## config.mk

```make
export PLATFORM = asap7
export DESIGN_NAME = uart_transmitter
export DESIGN_NICKNAME = d
export VERILOG_FILES = /design/src/rtl/uart_pkg.sv /design/src/rtl/uart_baud_counter.sv /design/src/rtl/uart_transmitter.sv
export SDC_FILE = /design/constraint.sdc
export NUM_CORES = 1
export LEC_CHECK = 0
export ABC_AREA = 1
export BUFFER_PORTS_ARGS = -buffer_cell BUFx4_ASAP7_75t_R
export CELL_PAD_IN_SITES_DETAIL_PLACEMENT = 1
export CELL_PAD_IN_SITES_GLOBAL_PLACEMENT = 1
export CORE_MARGIN = 2
export CORE_UTILIZATION = 30
export CORNER = WC
export CTS_CLUSTER_SIZE = 8
export DETAILED_ROUTE_END_ITERATION = 8
export GPL_TIMING_DRIVEN = 0
export PLACE_DENSITY = 0.61
export SLEW_MARGIN = 20
export SYNTH_ARGS = -nofsm -noshare
export SYNTH_HDL_FRONTEND = slang
export SYNTH_HIERARCHICAL = 1
export SYNTH_MINIMUM_KEEP_SIZE = 0
export SYNTH_SLANG_ARGS = --single-unit
```

## constraint.sdc

```tcl
# times in ps, capacitances in fF
create_clock -name Clock -period 480 [get_ports Clock]
set_input_delay 96 -clock Clock [delete_from_list [all_inputs] [get_ports Clock]]
set_output_delay 96 -clock Clock [all_outputs]
set_load 1 [all_outputs]
```

## src/rtl/uart_pkg.sv

```systemverilog
// rtl/uart_pkg.sv - shared UART constants and transmit state encodings
// UART_TX_PARITY_EN widens the state type to add the PARITY state.
package uart_pkg;

  localparam int   DEFAULT_CLKS_PER_BIT = 8;
  localparam int   DATA_BITS            = 8;
  localparam logic LINE_IDLE            = 1'b1;

`ifdef UART_TX_PARITY_EN
  typedef enum logic [2:0] {
    IDLE   = 3'b000,
    START  = 3'b001,
    DATA   = 3'b010,
    STOP   = 3'b011,
    PARITY = 3'b100
  } tx_state_t;
`else
  typedef enum logic [1:0] {
    IDLE  = 2'b00,
    START = 2'b01,
    DATA  = 2'b10,
    STOP  = 2'b11
  } tx_state_t;
`endif

  function automatic logic even_parity(input logic [DATA_BITS-1:0] d);
    return ^d;
  endfunction

endpackage

```

## src/rtl/uart_baud_counter.sv

```systemverilog
// rtl/uart_baud_counter.sv - bit-period counter with one-cycle bit_end tick
// Shared with the receive side; restart holds the count at zero.
module uart_baud_counter
  import uart_pkg::*;
#(
  parameter int CLKS_PER_BIT = DEFAULT_CLKS_PER_BIT
) (
  input  logic Clock,
  input  logic Reset,
  input  logic restart,
  output logic bit_end
);

  localparam int            CW   = $clog2(CLKS_PER_BIT);
  localparam logic [CW-1:0] LAST = CW'(CLKS_PER_BIT - 1);

  logic [CW-1:0] count;

  always_ff @(posedge Clock) begin
    if (Reset || restart) begin
      count <= '0;
    end else if (count == LAST) begin
      count <= '0;
    end else begin
      count <= count + 1'b1;
    end
  end

  assign bit_end = !restart && (count == LAST);

endmodule

```

## src/rtl/uart_transmitter.sv

```systemverilog
// rtl/uart_transmitter.sv - 8N1 UART transmit engine, registered line output
// Defining UART_TX_PARITY_EN inserts an even-parity bit before the stop bit.
module uart_transmitter
  import uart_pkg::*;
#(
  parameter int CLKS_PER_BIT = DEFAULT_CLKS_PER_BIT,
  parameter int DATA_BITS    = uart_pkg::DATA_BITS
) (
  input  logic                 Clock,
  input  logic                 Reset,
  input  logic                 TxStart,
  input  logic [DATA_BITS-1:0] TxDataIn,
  output logic                 TxDataOut,
  output logic                 TxBusy,
  output logic                 TxDone
);

  localparam logic [2:0] LAST_BIT = 3'(DATA_BITS - 1);

  tx_state_t            state, state_n;
  logic [DATA_BITS-1:0] shift_q, shift_n;
  logic [2:0]           bit_q, bit_n, bit_next;
  logic                 tx_q, tx_n;
  logic                 busy_q, busy_n;
  logic                 done_q, done_n;
  logic                 restart;
  logic                 bit_end;

  uart_baud_counter #(
    .CLKS_PER_BIT(CLKS_PER_BIT)
  ) u_baud (
    .Clock   (Clock),
    .Reset   (Reset),
    .restart (restart),
    .bit_end (bit_end)
  );

  always_ff @(posedge Clock) begin
    if (Reset) begin
      state   <= IDLE;
      shift_q <= '0;
      bit_q   <= '0;
      tx_q    <= LINE_IDLE;
      busy_q  <= 1'b0;
      done_q  <= 1'b0;
    end else begin
      state   <= state_n;
      shift_q <= shift_n;
      bit_q   <= bit_n;
      tx_q    <= tx_n;
      busy_q  <= busy_n;
      done_q  <= done_n;
    end
  end

  assign bit_next = bit_q + 3'd1;

  // Outputs are computed one cycle ahead so the line changes exactly on bit boundaries.
  always_comb begin
    state_n = state;
    shift_n = shift_q;
    bit_n   = bit_q;
    tx_n    = tx_q;
    busy_n  = busy_q;
    done_n  = 1'b0;
    restart = 1'b0;
    case (state)
      IDLE: begin
        restart = 1'b1;
        tx_n    = LINE_IDLE;
        busy_n  = 1'b0;
        if (TxStart) begin
          state_n = START;
          shift_n = TxDataIn;
          bit_n   = '0;
          tx_n    = 1'b0;
          busy_n  = 1'b1;
        end
      end
      START: begin
        if (bit_end) begin
          state_n = DATA;
          bit_n   = '0;
          tx_n    = shift_q[0];
        end
      end
      DATA: begin
        if (bit_end) begin
          if (bit_q == LAST_BIT) begin
`ifdef UART_TX_PARITY_EN
            state_n = PARITY;
            tx_n    = even_parity(shift_q);
`else
            state_n = STOP;
            tx_n    = LINE_IDLE;
`endif
          end else begin
            bit_n = bit_next;
            tx_n  = shift_q[bit_next];
          end
        end
      end
`ifdef UART_TX_PARITY_EN
      PARITY: begin
        if (bit_end) begin
          state_n = STOP;
          tx_n    = LINE_IDLE;
        end
      end
`endif
      STOP: begin
        if (bit_end) begin
          state_n = IDLE;
          tx_n    = LINE_IDLE;
          busy_n  = 1'b0;
          done_n  = 1'b1;
        end
      end
      default: begin
        state_n = IDLE;
        tx_n    = LINE_IDLE;
        busy_n  = 1'b0;
      end
    endcase
  end

  assign TxDataOut = tx_q;
  assign TxBusy    = busy_q;
  assign TxDone    = done_q;

endmodule
```

## After elaboration in Yosys (flattened, before gate mapping)

Index checks and enable logic that the tools add are counted.

- Bits of input ports: 11
- Output and inout port bits: 3
- Word-level logic and storage cells: 59
- Register bits: 19

- $add $sub $neg: 2
- Magnitude comparators: 1
- Equality and inequality tests: 11
- Muxes and demuxes: 24
- Bitwise gates (word level): 1
- Reduce and logical (&&, ||, !) cells: 13

Operator list:

| kind | count |
|---|---|
| two-way mux 3 bit | 4 |
| inequality test 2 bit, second input constant | 6 |
| two-way mux 1 bit | 10 |
| two-way mux 2 bit | 5 |
| AND reduction 5 bit | 2 |
| case mux 3 bit (3 select lines) | 1 |
| case mux 2 bit (4 select lines) | 1 |
| adder 3 x 1 -> 3 bit, second input constant | 2 |
| equality test 3 bit, second input constant | 2 |
| equality test 2 bit, second input constant | 2 |
| less-than comparator 3 x 4 -> 1 bit, second input constant | 1 |
| case mux 1 bit (4 select lines) | 1 |
| AND reduction 2 bit | 2 |
| OR reduction 2 bit | 2 |
| binary-select mux 1 bit (select 3 bit) | 1 |
| AND reduction 3 bit | 1 |
| nonzero test 3 bit | 1 |
| equality test 2 x 1 -> 1 bit, second input constant | 1 |
| zero test 2 bit | 1 |
| case mux 1 bit (2 select lines) | 1 |
| nonzero test 2 bit | 1 |
| logical AND 1 bit | 1 |
| zero test 1 bit | 1 |
| logical OR 1 bit | 1 |
| NOT 1 bit | 1 |

## Depth between registers and ports, before layout

Gate-level depths: netlist (run 1).

- Depth after elaboration: 6
- Depth in mapped cells: 9
- Mapped depth without buffers: 8

## Modules after synthesis

The synthesis (run 1) kept the hierarchy.

Modules (own cells, without submodules):

| module | cells an instance | times used | seq. area each (µm²) | area an instance (µm²) |
|---|---|---|---|---|
| uart_transmitter | 113 | 1 | 4.666 | 13.486 |
| uart_baud_counter | 16 | 1 | 0.875 | 2.260 |

## Worst setup path after synthesis (run 1)

Ideal clock, no wire load.

- Kind: reg2reg
- From: register state[1]
- To: register bit_q[0]
- Arrival: 363.4 ps
- Path buffers: 0
- Path slack: 86.6 ps
- Setup time: 29.9 ps
- Data required time: 450.1 ps
- Stages on the path, launching flop included: 9
- Period minus slack after synthesis: 393.4 ps
- Cell sequence: DFFHQNx1 > NAND2x1 > INVx1 > INVx1 > AND3x2 > AOI21x1 > NOR2x2 > NAND2x1 > AOI21x1

- Cells in the longest elaborated chain, start to end: 6
- Elaborated cells on any way between the ends: 13
- Those cells by class: eq/ne (6); mux (2); reduce/logical (5)

Ends and longest elaborated chain:

| what | line | RTL |
|---|---|---|
| from (decl) | uart_transmitter.sv:20 | `tx_state_t state, state_n;` |
| from (signal assigned) | uart_transmitter.sv:47 | `state <= state_n;` |
| zero test 2 bit * | uart_transmitter.sv:67 | `case (state)` |
| two-way mux 1 bit * | uart_transmitter.sv:67 |  |
| net restart | uart_transmitter.sv:26 | `logic restart;` |
| zero test 1 bit * | uart_baud_counter.sv:29 | `assign bit_end = !restart && (count == LAST);` |
| logical AND 1 bit * | uart_baud_counter.sv:29 |  |
| net bit_end | uart_transmitter.sv:27 | `logic bit_end;` |
| inequality test 2 bit (no source line) | -- |  |
| AND reduction 5 bit (no source line) * | -- |  |
| to (signal assigned) | uart_transmitter.sv:49 | `bit_q <= bit_n;` |
| to (decl) | uart_transmitter.sv:22 | `logic [2:0] bit_q, bit_n, bit_next;` |

The timed path passes the listed nets; every way through them passes the cells marked *.
A chain may end at the register's enable or synchronous reset.

## Final worst setup path (run 1)

- From: register state[1]
- To: register bit_q[1]

Same word-level chain as after synthesis.

==> results of run 1 <==
[stage by stage]
stage / util, % / cells / hold slack [ps] / area, µm²
CTS: 37.45 / 198 / 76.60 / 18.88
detailed placement: 36.87 / 194 / 102.8 / 18.59
global placement: 36.87 / 194 / 98.67 / 18.59
finish: 37.45 / 198 / 78.99 / 18.88
floorplan: - / 129 / 100.7 / 15.75
global route: 37.45 / 198 / 74.76 / 18.88
[placed cells by master, fill, tap and decap left out]
cell,netlist,final
AO21x1,9,9
OA21x2,2,2
AND3x1,2,2
AND2x2,8,8
XNOR2x2,1,1
NOR2x2,2,2
BUFx4,0,13
AOI21x1,9,9
NOR3x1,6,6
AOI211x1,1,1
BUFx3,1,1
OA211x2,1,1
DFFHQNx1,19,19
NOR2x1,22,22
NAND2x1,10,10
BUFx2,5,9
INVx1,17,17
OR2x2,1,1
BUFx6f,2,2
OAI21x1,8,8
AND3x2,2,2
INVx3,1,1
[worst max path at each step]
stage / slack [ps] / to / start
floorplan: 87 / bit_q[0] / state[1]
global placement: 56 / bit_q[2] / state[1]
detailed placement: 58 / bit_q[1] / state[1]
CTS: 48 / bit_q[1] / state[1]
global route: 28 / bit_q[1] / state[1]
finish: 53 / bit_q[1] / state[1]
[per-layer routing]
metal / part of all wire, % / global-route usage, %
M6: 0 / 0
M5: 4.8 / 1.121
M7: 0 / 0
M4: 4.8 / 1.187
M3: 48 / 5.790
M2: 42 / 5.705
[cells by family (layout without fill, tap and decap cells)]
| group | Yosys count | count (layout) |
|---|---|---|
| and+or+nand+nor | 53 | 53 |
| DFF | 19 | 19 |
| AOI/OAI and AO/OA | 30 | 30 |
| xor gates and xnor gates | 1 | 1 |
| buffers and inverters | 26 | 43 |
[flip-flops by register name (all words and copies together), names as in the netlist]
| register | count |
|---|---|
| bit_q | 3 |
| shift_q | 8 |
| TxBusy | 1 |
| u_baud/count | 3 |
| TxDataOut | 1 |
| TxDone | 1 |
| state | 2 |
[final cells by class]
type	instances	area, µm²	area share [%]
Buffer	8	0.7436	3.938
Clock buffer	4	0.2916	1.544
Inverter	18	0.8165	4.324
Multi-Input combinational cell	84	8.646	45.79
Sequential cell	19	5.540	29.34
Tap cell	52	1.516	8.031
Timing Repair Buffer	13	1.327	7.027
[report_power, final]
group          internal [W]  switching (W)
registers         0.0000387     0.00000126
clock network    0.00000661      0.0000116
logic            0.00000703     0.00000634
total             0.0000523      0.0000192
[critical path: cells and delay by family, from the launching register on]
| family | cells | cell delay [ps] |
|---|---|---|
| compound gates | 2 | 68 |
| buf+inv | 2 | 54 |
| flops | 1 | 116 |
| simple gates | 4 | 167 |
==> results_tabular.tex, run 1 <==
\begin{tabular}{lr}
\hline
Metric & Value \\
\hline
\multicolumn{2}{l}{\textbf{Run status}} \\
\quad Run status & complete, no violations \\
\multicolumn{2}{l}{\textbf{Timing}} \\
\quad Fin. Hold Viols & 0 \\
\quad Clock skew & 6.177 ps \\
\quad Slew Viols, Final & 0 \\
\quad Minimum setup slack in the final design & 52.75 ps \\
\quad Peak clock frequency supported by timing & 2341 MHz \\
\quad Final setup violation count & 0 \\
\quad Post-route fraction of the period consumed by the critical path & 89.01\% \\
\quad Post-route setup TNS & 0 ps \\
\quad Transition time of the tightest slew-check pin & 102.6 ps \\
\quad Slew HR & 67.92\% \\
\quad Final period demand of the worst path & 427.2 ps \\
\quad Unrepaired setup endpoints after global routing & false \\
\multicolumn{2}{l}{\textbf{Route}} \\
\quad M3 WL post-DR & 130 µm \\
\quad Detailed router's first-iteration violation count & 15 \\
\quad Routed length on M4 & 13 µm \\
\quad Number of vias per cell after detailed routing & 4.899 \\
\quad Total Routed Length & 269 µm \\
\quad Wire length on M2 & 112 µm \\
\quad Detailed Routing Iterations Pass 1 & 2 \\
\quad Routed Antenna Nets & 0 \\
\quad Via count of the routed design & 970 \\
\quad Average routed wire per standard cell & 1.359 µm \\
\quad Number of DRC violations after detailed routing & 0 \\
\multicolumn{2}{l}{\textbf{Global routing}} \\
\quad Pin count of the biggest net entering global routing & 11 \\
\quad Congestion Overflow GR & 0 \\
\quad Global-route total usage across every layer & 2.842\% \\
\quad Global-route wire length before repair & 457 µm \\
\quad Number of global-route vias before repair & 1033 \\
\multicolumn{2}{l}{\textbf{Worst setup path}} \\
\quad Arr. time, crit path & 476 ps \\
\quad Reg-to-reg slack, setup & 53 ps \\
\quad Crit path largest cell delay & 116 ps \\
\quad Cell chain of the critical path & NAND2x1 > INVx1 > INVx1 > AND3x2 > AOI21x1 > NOR2x2 > NAND2x1 > AOI21x1 \\
\quad Reg2Reg Depth & 8 \\
\quad Critical register-to-register path endpoint & bit\_q[1] \\
\quad FF-to-FF Start & state[1] \\
\quad Crit Path Class & flip-flop to flip-flop \\
\quad Element type at the critical path end & flip-flop \\
\quad Type of origin of the critical path & flip-flop \\
\quad Critical path required time & 528 ps \\
\quad Peak fanout along the critical path & 5 \\
\quad Slowest cell on the critical path & DFFHQNx1 \\
\multicolumn{2}{l}{\textbf{Clock tree}} \\
\quad Clock Path Buffers & 2 \\
\quad Post-CTS Hold Fix Bufs & 0 \\
\quad Clk Tree Root Cell & BUFx2 \\
\quad TritonCTS sink count & 19 \\
\quad Worst-skew pair later-pin latency & 69 ps \\
\quad CTS buffer count & 3 \\
\quad Total setup buffers inserted after CTS & 0 \\
\quad Clk slew on worst S/H paths & 53 ps \\
\quad H-tree level count & 1 \\
\quad TritonCTS clock tree & built \\
\quad Number of gates given a new drive strength after cts & 0 \\
\multicolumn{2}{l}{\textbf{Synth}} \\
\quad Post-synth design cell area & 15.75 µm² \\
\quad Area leader, netlist & DFFHQNx1 \\
\quad Sequential area share after synthesis & 35.19\% \\
\quad Synthesized-area fraction occupied by ao, oa, aoi and oai cells & 20.74\% \\
\quad Count of mapped cells out of synthesis & 129 \\
\quad Ranking of synthesized cells by instance count & NOR2x1 (22), DFFHQNx1 (19), INVx1 (17) \\
\quad Syn Nets & 140 \\
\quad Area fraction in and, or, nand and nor cells after synthesis & 33.15\% \\
\quad Synthesized-area fraction occupied by adder cells & 0\% \\
\quad Share of Yosys cell area claimed by the top area cell type & 35.19\% \\
\quad Cell with the most instances after synthesis & NOR2x1 \\
\quad Number of distinct library cells after synthesis & 21 \\
\quad Synth Register Bits & 19 \\
\quad Most instantiated flip-flop cell in the synthesis netlist & DFFHQNx1 \\
\quad Synth area leaders & DFFHQNx1 (35\%), NOR2x1 (12\%), AOI21x1 (6.7\%), NOR3x1 (6.1\%), OAI21x1 (5.9\%) \\
\quad Main combinational cell family by area after synthesis & simple AND/OR/NAND/NOR gates \\
\quad Count of yosys warnings during synthesis & 33 \\
\quad Share of flip-flops with an asynchronous set or reset after synthesis & 0\% \\
\quad Mean Syn Cell Area & 0.1221 µm² \\
\quad XOR/XNOR Fraction of Synth Area & 1.019\% \\
\multicolumn{2}{l}{\textbf{Power and ir drop}} \\
\quad Largest voltage drop on the vdd net & 0.0007670 V \\
\quad Power density over the cells & 3802 mW/mm² \\
\quad Post-layout total power & 0.00007179 W \\
\quad Static leakage power & 219.3 nW \\
\multicolumn{2}{l}{\textbf{Die}} \\
\quad Chip width & 11.24 µm \\
\quad Total core area & 50.42 µm² \\
\quad Die Span Y & 11.24 µm \\
\quad Effective utilization at floorplan & 31.23\% \\
\quad Area of the die & 126.4 µm² \\
\quad Floorplan row count & 26 \\
\quad Ports & 14 \\
\multicolumn{2}{l}{\textbf{Place}} \\
\quad I/O Buffers & 13 \\
\quad Placer's final routability congestion estimate & 0.5127 \\
\quad DP Wirelength & 224 µm \\
\quad Placement-stage worst setup slack & 57.62 ps \\
\multicolumn{2}{l}{\textbf{Worst hold path}} \\
\quad Hold-critical path endpoint & u\_baud/count[1] \\
\quad Source of the worst hold timing path & Reset \\
\quad Cells on Worst Hold Path & 3 \\
\quad Type of the tightest min-delay check & input pin to flip-flop \\
\multicolumn{2}{l}{\textbf{Job}} \\
\quad MaxCap Viol Count & 0 \\
\multicolumn{2}{l}{\textbf{Final layout}} \\
\quad Synth-to-layout area growth & 19.91\% \\
\quad Filler Cells Inserted & 321 \\
\quad Antenna diode count & 0 \\
\quad Proportion of layout cells with a drive suffix above 1 & 29.45\% \\
\quad Final net count & 158 \\
\hline
\end{tabular}
Note: power is estimated with default switching activity, not from simulation.
==> inputs of run 2 (changes only) <==
--- a/config.mk
+++ b/config.mk
@@ -19,6 +19,4 @@
 export SLEW_MARGIN = 20
 export SYNTH_ARGS = -nofsm -noshare
 export SYNTH_HDL_FRONTEND = slang
-export SYNTH_HIERARCHICAL = 1
-export SYNTH_MINIMUM_KEEP_SIZE = 0
 export SYNTH_SLANG_ARGS = --single-unit
==> run 2 against run 1 <==
Compared with the run above: sequential share of layout area is 1.1 points higher; hold slack worse by 26 ps; largest power group unchanged; clock-buffer cell count stayed put; critical path depth is 2 lower.
==> results_tabular.tex, run 2 <==
\begin{tabular}{lr}
\hline
Metric & Value \\
\hline
\multicolumn{2}{l}{\textbf{Timing}} \\
\quad Fin. Hold Viols & 0 \\
\quad Post-route setup TNS & 0 ps \\
\quad Clock skew & 7.622 ps \\
\quad Final period demand of the worst path & 388.3 ps \\
\quad Final setup violation count & 0 \\
\quad Unrepaired setup endpoints after global routing & false \\
\quad Slew Viols, Final & 0 \\
\quad Transition time of the tightest slew-check pin & 144.2 ps \\
\quad Peak clock frequency supported by timing & 2576 MHz \\
\quad Slew HR & 54.95\% \\
\quad Post-route fraction of the period consumed by the critical path & 80.89\% \\
\multicolumn{2}{l}{\textbf{Final layout}} \\
\quad Most frequent standard cell in the layout excluding fill and tap cells & DFFHQNx1 \\
\quad Synth-to-layout area growth & 20.58\% \\
\quad Register area & 5.540 µm² \\
\quad Filler Cells Inserted & 295 \\
\quad Flip-flop count of the largest register, all copies and words added & 8 \\
\quad Leading registers by flop count & shift\_q x8, bit\_q x3, u\_baud.count x3 \\
\quad Multi-input combinational cell area & 8.019 µm² \\
\quad Commonest cells after routing, fill and taps aside & DFFHQNx1 (19), NAND2x1 (14), INVx1 (13) \\
\quad Antenna diode count & 0 \\
\quad Final Instance Area & 18.20 µm² \\
\quad Post-route core utilization & 38.40\% \\
\quad Register with the most flip-flops & shift\_q \\
\quad Proportion of layout cells with a drive suffix above 1 & 32.59\% \\
\quad Final net count & 147 \\
\multicolumn{2}{l}{\textbf{Die}} \\
\quad Die Span Y & 11.09 µm \\
\quad Chip width & 11.09 µm \\
\quad Ports & 14 \\
\quad Effective utilization at floorplan & 31.85\% \\
\quad Area of the die & 123.0 µm² \\
\quad Floorplan row count & 25 \\
\quad Total core area & 47.39 µm² \\
\multicolumn{2}{l}{\textbf{Worst setup path}} \\
\quad Critical path required time & 528 ps \\
\quad Type of origin of the critical path & flip-flop \\
\quad Cell chain of the critical path & AND2x4 > NAND2x2 > OAI21x1 > INVx4 > OAI21x1 > AOI21x1 \\
\quad Cell type with the highest occurrence count on the critical path & OAI21x1 \\
\quad Peak fanout along the critical path & 9 \\
\quad Slowest cell on the critical path & DFFHQNx1 \\
\quad Arr. time, crit path & 436 ps \\
\quad Launching element of the worst setup path & state[1] \\
\quad Reg-to-reg slack, setup & 92 ps \\
\quad Element type at the critical path end & flip-flop \\
\quad FF-to-FF Start & state[1] \\
\quad Crit Path Class & flip-flop to flip-flop \\
\quad Crit path largest cell delay & 121 ps \\
\multicolumn{2}{l}{\textbf{Global routing}} \\
\quad GR Util M2 & 6.407\% \\
\quad M4 capacity usage during global routing & 0.8480\% \\
\quad Congestion Overflow GR & 0 \\
\quad Global-route wire length before repair & 461 µm \\
\quad Global-route total usage across every layer & 2.954\% \\
\quad Top Usage Layer GRT & M2 \\
\quad Number of global-route vias before repair & 980 \\
\quad GR Util M3 & 5.289\% \\
\quad Pin count of the biggest net entering global routing & 12 \\
\multicolumn{2}{l}{\textbf{Place}} \\
\quad I/O Buffers & 12 \\
\quad DP Wirelength & 218.2 µm \\
\quad Placer's final routability congestion estimate & 0.5372 \\
\quad Total cell area at the placement stage & 17.77 µm² \\
\multicolumn{2}{l}{\textbf{Power and ir drop}} \\
\quad Post-layout total power & 0.00008075 W \\
\quad Power density over the cells & 4438 mW/mm² \\
\quad Largest voltage drop on the vdd net & 0.0009133 V \\
\quad Sequential cell fraction of total power & 51.2\% \\
\quad Portion of total power attributed to the clock network & 30.0\% \\
\quad Net Sw Frac & 25.89\% \\
\quad Combinational share of power & 18.8\% \\
\quad Total net switching power & 0.00002090 W \\
\quad Static leakage power & 202.1 nW \\
\quad Internal power contribution & 0.00005964 W \\
\multicolumn{2}{l}{\textbf{Synth}} \\
\quad Count of mapped cells out of synthesis & 119 \\
\quad Post-synth design cell area & 15.09 µm² \\
\quad Number of distinct library cells after synthesis & 24 \\
\quad Cell with the most instances after synthesis & DFFHQNx1 \\
\quad Synth area leaders & DFFHQNx1 (37\%), AOI21x1 (9.3\%), NAND2x1 (8.1\%), NOR2x1 (6.4\%), OA211x2 (6.2\%) \\
\quad Synth Register Bits & 19 \\
\quad Share of flip-flops with an asynchronous set or reset after synthesis & 0\% \\
\quad Sequential area share after synthesis & 36.71\% \\
\quad Syn Nets & 130 \\
\quad Count of yosys warnings during synthesis & 1 \\
\quad Area leader, netlist & DFFHQNx1 \\
\quad Ranking of synthesized cells by instance count & DFFHQNx1 (19), NAND2x1 (14), INVx1 (13) \\
\quad Most instantiated flip-flop cell in the synthesis netlist & DFFHQNx1 \\
\quad Share of Yosys cell area claimed by the top area cell type & 36.71\% \\
\quad Mean Syn Cell Area & 0.1268 µm² \\
\multicolumn{2}{l}{\textbf{Route}} \\
\quad Via count of the routed design & 990 \\
\quad Total Routed Length & 275 µm \\
\quad Detailed Routing Iterations Pass 1 & 4 \\
\quad Routed Antenna Nets & 0 \\
\quad Number of vias per cell after detailed routing & 5.351 \\
\quad Detailed router's first-iteration violation count & 19 \\
\quad Routed length on M4 & 13 µm \\
\quad Wire length on M2 & 121 µm \\
\quad Average routed wire per standard cell & 1.486 µm \\
\quad Number of DRC violations after detailed routing & 0 \\
\quad M3 WL post-DR & 122 µm \\
\multicolumn{2}{l}{\textbf{Clock tree}} \\
\quad CTS buffer count & 3 \\
\quad Total setup buffers inserted after CTS & 0 \\
\quad TritonCTS sink count & 19 \\
\quad Clock Path Buffers & 2 \\
\quad Clk slew on worst S/H paths & 58 ps \\
\quad H-tree level count & 1 \\
\quad Clk Tree Root Cell & BUFx2 \\
\quad TritonCTS clock tree & built \\
\quad Post-CTS Hold Fix Bufs & 0 \\
\quad Number of gates given a new drive strength after cts & 0 \\
\quad Worst-skew pair later-pin latency & 71 ps \\
\multicolumn{2}{l}{\textbf{Job}} \\
\quad MaxCap Viol Count & 0 \\
\multicolumn{2}{l}{\textbf{Worst hold path}} \\
\quad Type of the tightest min-delay check & input pin to flip-flop \\
\quad Source of the worst hold timing path & Reset \\
\multicolumn{2}{l}{\textbf{Run status}} \\
\quad Run status & complete, no violations \\
\hline
\end{tabular}
run 2: cell types whose count changed after synthesis, moves of 4 or more:
cell / previous run / this run
AND2x2: 8 / 3
NAND3x1: 0 / 4
NOR3x1: 6 / 1
AO21x1: 9 / 5
NAND2x1: 10 / 14
NOR2x1: 22 / 11
OA211x2: 1 / 8
INVx1: 17 / 13
run 2: stage by stage:
stage	hold WS, ps	instances	setup slack [ps]
final	53.31	185	91.74
after global routing	51.58	185	75.66
after CTS	53.33	185	88.19
after detailed placement	97.91	181	101.3
after global placement	95.55	181	105.2
after floorplan	93.82	119	132.5
run 2: logic make-up after synthesis:
kind of cell	after synthesis	synth area share, %
AND/OR/NAND/NOR	41	27.54
AO/OA/AOI/OAI	34	25.60
buffers and inverters	25	10.14
flip-flops	19	36.71
run 2: metal layers:
layer	share of wire [%]	vias to the layer above
M5	6.2	0
M2	44	537
M6	0	0
M7	0	-
M3	44	26
M1	-	415
M4	4.7	12
run 2: power by group through the flow:
stage	registers [W]	logic, W	clock network [W]
floorplan	0.0000427	0.0000120	0
finish	0.0000414	0.0000152	0.0000242
CTS	0.0000414	0.0000154	0.0000244
detailed placement	0.0000430	0.0000154	0
global placement	0.0000429	0.0000151	0
global route	0.0000416	0.0000161	0.0000255
run 2: layout make-up:
type | instances | share of cell area, %
multi-input combinational | 75 | 44.07
sequential | 19 | 30.45
tap | 50 | 8.013
timing repair buffer | 12 | 6.731
buffer | 10 | 4.487
inverter | 15 | 3.926
clock buffer | 4 | 2.324
run 2: final timing paths:
path,to,cells after the start
setup / recovery,bit_q[0],6
hold / removal,TxBusy,2
setup reg to reg,bit_q[0],6
hold reg to reg,TxBusy,2
run 2: critical path, delay by kind of cell (launching register included):
family                 cells  cell delay, ps
DFF                        1             121
buffers and inverters      1              28
and+or+nand+nor            2              97
AOI/OAI and AO/OA          3             115
==> inputs of run 3 (changes only) <==
--- a/config.mk
+++ b/config.mk
@@ -5,7 +5,7 @@
 export SDC_FILE = /design/constraint.sdc
 export NUM_CORES = 1
 export LEC_CHECK = 0
-export ABC_AREA = 1
+export ABC_AREA = 0
 export BUFFER_PORTS_ARGS = -buffer_cell BUFx4_ASAP7_75t_R
 export CELL_PAD_IN_SITES_DETAIL_PLACEMENT = 1
 export CELL_PAD_IN_SITES_GLOBAL_PLACEMENT = 1
@@ -15,7 +15,7 @@
 export CTS_CLUSTER_SIZE = 8
 export DETAILED_ROUTE_END_ITERATION = 8
 export GPL_TIMING_DRIVEN = 0
-export PLACE_DENSITY = 0.61
+export PLACE_DENSITY = 0.63
 export SLEW_MARGIN = 20
 export SYNTH_ARGS = -nofsm -noshare
 export SYNTH_HDL_FRONTEND = slang
==> constraint.sdc (replaced) <==
# times in ps, capacitances in fF
create_clock -name Clock -period 321 [get_ports Clock]
set_input_delay 64.2 -clock Clock [delete_from_list [all_inputs] [get_ports Clock]]
set_output_delay 64.2 -clock Clock [all_outputs]
set_load 1 [all_outputs]
==> run 3 against run 2 <==
Compared with the run above: the flow now finishes with violations (negative setup slack); sequential power is 45% higher; synthesized area is 2.6% lower; final area is 7.9% higher; via count is 8.6% higher; critical path type unchanged; highest routed layer unchanged; hold slack worse by 16 ps; register-to-register slack worse by 140 ps; synthesized cell count is 0.84% lower; maximum frequency is 6.5% higher; power is 36% higher.
==> results_tabular.tex, run 3 <==
\begin{tabular}{lr}
\hline
Metric & Value \\
\hline
\multicolumn{2}{l}{\textbf{Worst setup path}} \\
\quad Cell chain of the critical path & OR3x1 > NOR2x1 > AO221x2 > AND5x2 > OA31x2 \\
\quad Slowest cell on the critical path & DFFHQNx1 \\
\quad Capturing element of the worst setup path & bit\_q[1] \\
\quad Arr. time, crit path & 418 ps \\
\quad Reg2Reg Depth & 5 \\
\quad Element type at the critical path end & flip-flop \\
\quad Launching element of the worst setup path & u\_baud.count[0] \\
\quad Type of origin of the critical path & flip-flop \\
\quad Family with the most delay on the worst path & simple AND/OR/NAND/NOR gates \\
\quad FF-to-FF Start & u\_baud.count[0] \\
\quad Number of buffer and inverter stages on the critical path & 0 \\
\quad Crit Path Class & flip-flop to flip-flop \\
\quad Critical register-to-register path endpoint & bit\_q[1] \\
\quad Reg-to-reg slack, setup & -44 ps \\
\quad Critical path required time & 374 ps \\
\quad Crit path largest cell delay & 104 ps \\
\quad Peak fanout along the critical path & 5 \\
\quad Stages on the worst setup path & 5 \\
\multicolumn{2}{l}{\textbf{Clock tree}} \\
\quad Clock Path Buffers & 2 \\
\quad Clk Tree Root Cell & BUFx2 \\
\quad H-tree level count & 1 \\
\quad TritonCTS sink count & 19 \\
\quad Clk slew on worst S/H paths & 50 ps \\
\quad TritonCTS clock tree & built \\
\quad Worst-skew pair later-pin latency & 69 ps \\
\quad CTS buffer count & 3 \\
\quad Post-CTS Hold Fix Bufs & 0 \\
\multicolumn{2}{l}{\textbf{Job}} \\
\quad MaxCap Viol Count & 0 \\
\multicolumn{2}{l}{\textbf{Die}} \\
\quad Chip width & 11.00 µm \\
\quad Die Span Y & 11.00 µm \\
\quad Area of the die & 121.0 µm² \\
\quad Total core area & 46.66 µm² \\
\quad Effective utilization at floorplan & 31.50\% \\
\quad Floorplan row count & 25 \\
\quad Ports & 14 \\
\multicolumn{2}{l}{\textbf{Final layout}} \\
\quad Final Instance Area & 19.64 µm² \\
\quad Filler Cells Inserted & 307 \\
\quad Synth-to-layout area growth & 33.63\% \\
\quad Register with the most flip-flops & shift\_q \\
\quad Antenna diode count & 0 \\
\quad Final net count & 166 \\
\quad Most frequent standard cell in the layout excluding fill and tap cells & BUFx2 \\
\quad Flip-flop count of the largest register, all copies and words added & 8 \\
\quad Leading registers by flop count & shift\_q x8, bit\_q x3, u\_baud.count x3 \\
\quad Final non-filler cell total & 204 \\
\quad Post-route core utilization & 42.09\% \\
\quad Proportion of layout cells with a drive suffix above 1 & 57.14\% \\
\quad Commonest cells after routing, fill and taps aside & BUFx2 (29), DFFHQNx1 (19), INVx1 (16) \\
\multicolumn{2}{l}{\textbf{Run status}} \\
\quad Run status & finished with violations \\
\quad Violations in the final reports & negative setup slack \\
\multicolumn{2}{l}{\textbf{Global routing}} \\
\quad Global-route wire length before repair & 462 µm \\
\quad Number of global-route vias before repair & 1070 \\
\quad Pin count of the biggest net entering global routing & 11 \\
\quad Congestion Overflow GR & 0 \\
\quad Global-route total usage across every layer & 2.916\% \\
\multicolumn{2}{l}{\textbf{Place}} \\
\quad DP Wirelength & 209.4 µm \\
\quad Placement-stage worst setup slack & -65.87 ps \\
\quad Placer's final routability congestion estimate & 0.4862 \\
\quad I/O Buffers & 13 \\
\quad Dpl cells & 181 \\
\quad Total cell area at the placement stage & 17.67 µm² \\
\multicolumn{2}{l}{\textbf{Timing}} \\
\quad Unrepaired setup endpoints after global routing & true \\
\quad Transition time of the tightest slew-check pin & 82.12 ps \\
\quad Slew Viols, Final & 0 \\
\quad Clock skew & 6.452 ps \\
\quad Final period demand of the worst path & 364.5 ps \\
\quad Minimum setup slack in the final design & -43.52 ps \\
\quad Post-route setup TNS & -155.3 ps \\
\quad Slew HR & 74.34\% \\
\quad Peak clock frequency supported by timing & 2743 MHz \\
\quad Fin. Hold Viols & 0 \\
\quad Post-route fraction of the period consumed by the critical path & 113.6\% \\
\quad Final setup violation count & 9 \\
\multicolumn{2}{l}{\textbf{Route}} \\
\quad Average routed wire per standard cell & 1.392 µm \\
\quad Routed Antenna Nets & 0 \\
\quad Detailed router's first-iteration violation count & 36 \\
\quad Via count of the routed design & 1075 \\
\quad Number of vias per cell after detailed routing & 5.270 \\
\quad Total Routed Length & 284 µm \\
\quad Number of DRC violations after detailed routing & 0 \\
\quad Detailed Routing Iterations Pass 1 & 3 \\
\multicolumn{2}{l}{\textbf{Synth}} \\
\quad Mean Syn Cell Area & 0.1246 µm² \\
\quad Number of distinct library cells after synthesis & 28 \\
\quad Area leader, netlist & DFFHQNx1 \\
\quad Syn Nets & 129 \\
\quad Synth Register Bits & 19 \\
\quad Sequential area share after synthesis & 37.70\% \\
\quad Synth area leaders & DFFHQNx1 (38\%), OA211x2 (9.5\%), BUFx2 (6.0\%), INVx1 (5.1\%), NAND2x1 (4.2\%) \\
\quad Ranking of synthesized cells by instance count & DFFHQNx1 (19), INVx1 (17), BUFx2 (12), OA211x2 (12) \\
\quad Most instantiated flip-flop cell in the synthesis netlist & DFFHQNx1 \\
\quad Cell with the most instances after synthesis & DFFHQNx1 \\
\quad Post-synth design cell area & 14.70 µm² \\
\quad Count of yosys warnings during synthesis & 1 \\
\quad Share of flip-flops with an asynchronous set or reset after synthesis & 0\% \\
\quad Count of mapped cells out of synthesis & 118 \\
\quad Share of Yosys cell area claimed by the top area cell type & 37.70\% \\
\multicolumn{2}{l}{\textbf{Power and ir drop}} \\
\quad Power density over the cells & 5574 mW/mm² \\
\quad Static leakage power & 255.2 nW \\
\quad Largest voltage drop on the vdd net & 0.001203 V \\
\multicolumn{2}{l}{\textbf{Worst hold path}} \\
\quad Type of the tightest min-delay check & input pin to flip-flop \\
\hline
\end{tabular}
run 3: changes by cell type after synthesis, sizes merged, moves of 5 or more:
cell and change:
NAND2 -8, NOR2 -5, BUF +6, AOI21 -11
OR2 +5, OAI21 -5, OA21 +5
run 3: per-stage QoR:
stage | hold slack (ps) | total power [W]
final | 37.64 | 0.0001095
after global routing | 33.02 | 0.0001136
after floorplan | 74.95 | 0.00007884
after CTS | 32.60 | 0.0001103
after detailed placement | 103.3 | 0.00008442
after global placement | 101.0 | 0.00008423
run 3: where the power goes:
group	switching [W]	internal [W]	total, W
sequential	0.00000177	0.0000583	0.0000601
clock	0.0000171	0.00000989	0.0000270
combinational	0.00000834	0.0000139	0.0000224
total	0.0000272	0.0000820	0.000109
run 3: logic make-up after synthesis:
family / Yosys count / synth area share, %
flops: 19 / 37.70
simple gates: 36 / 22.32
xor+xnor: 2 / 2.183
compound gates: 28 / 23.02
buf+inv: 33 / 14.78
run 3: worst reg2reg max path, stage delays in order (launching register included):
cell	delay, ps
DFFHQNx1	104
OR3x1	63
NOR2x1	23
AO221x2	63
AND5x2	60
OA31x2	38
run 3: area by class of cell:
class                           instances  area, µm²  area share [%]
Multi-Input combinational cell         66      7.173           36.53
Sequential cell                        19      5.540           28.21
Timing Repair Buffer                   35      3.237           16.48
Tap cell                               50      1.458           7.424
Buffer                                 13      1.166           5.939
Inverter                               17     0.7727           3.935
Clock buffer                            4     0.2916           1.485
run 3: metal layers:
metal	vias up	global-route usage, %	routed length (µm)
M7	-	0	0
M1	463	-	-
M5	0	1.720	19
M3	24	5.362	131
M4	13	1.148	14
M2	575	6.068	118
M6	0	0	0
run 3: worst min-delay path by stage:
stage	from	to	slack [ps]	depth (start not counted)
2_1_floorplan	Reset	TxDone	75	2
3_3_place_gp	u_baud.count[0]	u_baud.count[0]	101	1
3_5_place_dp	u_baud.count[0]	u_baud.count[0]	103	1
4_1_cts	Reset	TxDone	33	3
5_1_grt	Reset	TxDone	33	3
6_report	Reset	TxDone	38	3
run 3: repair_timing:
item                       in CTS  in global routing
pin swaps                       6                  4
setup buffers                  17                  5
setup endpoints to repair      14                  7
gates resized for setup         9                  4
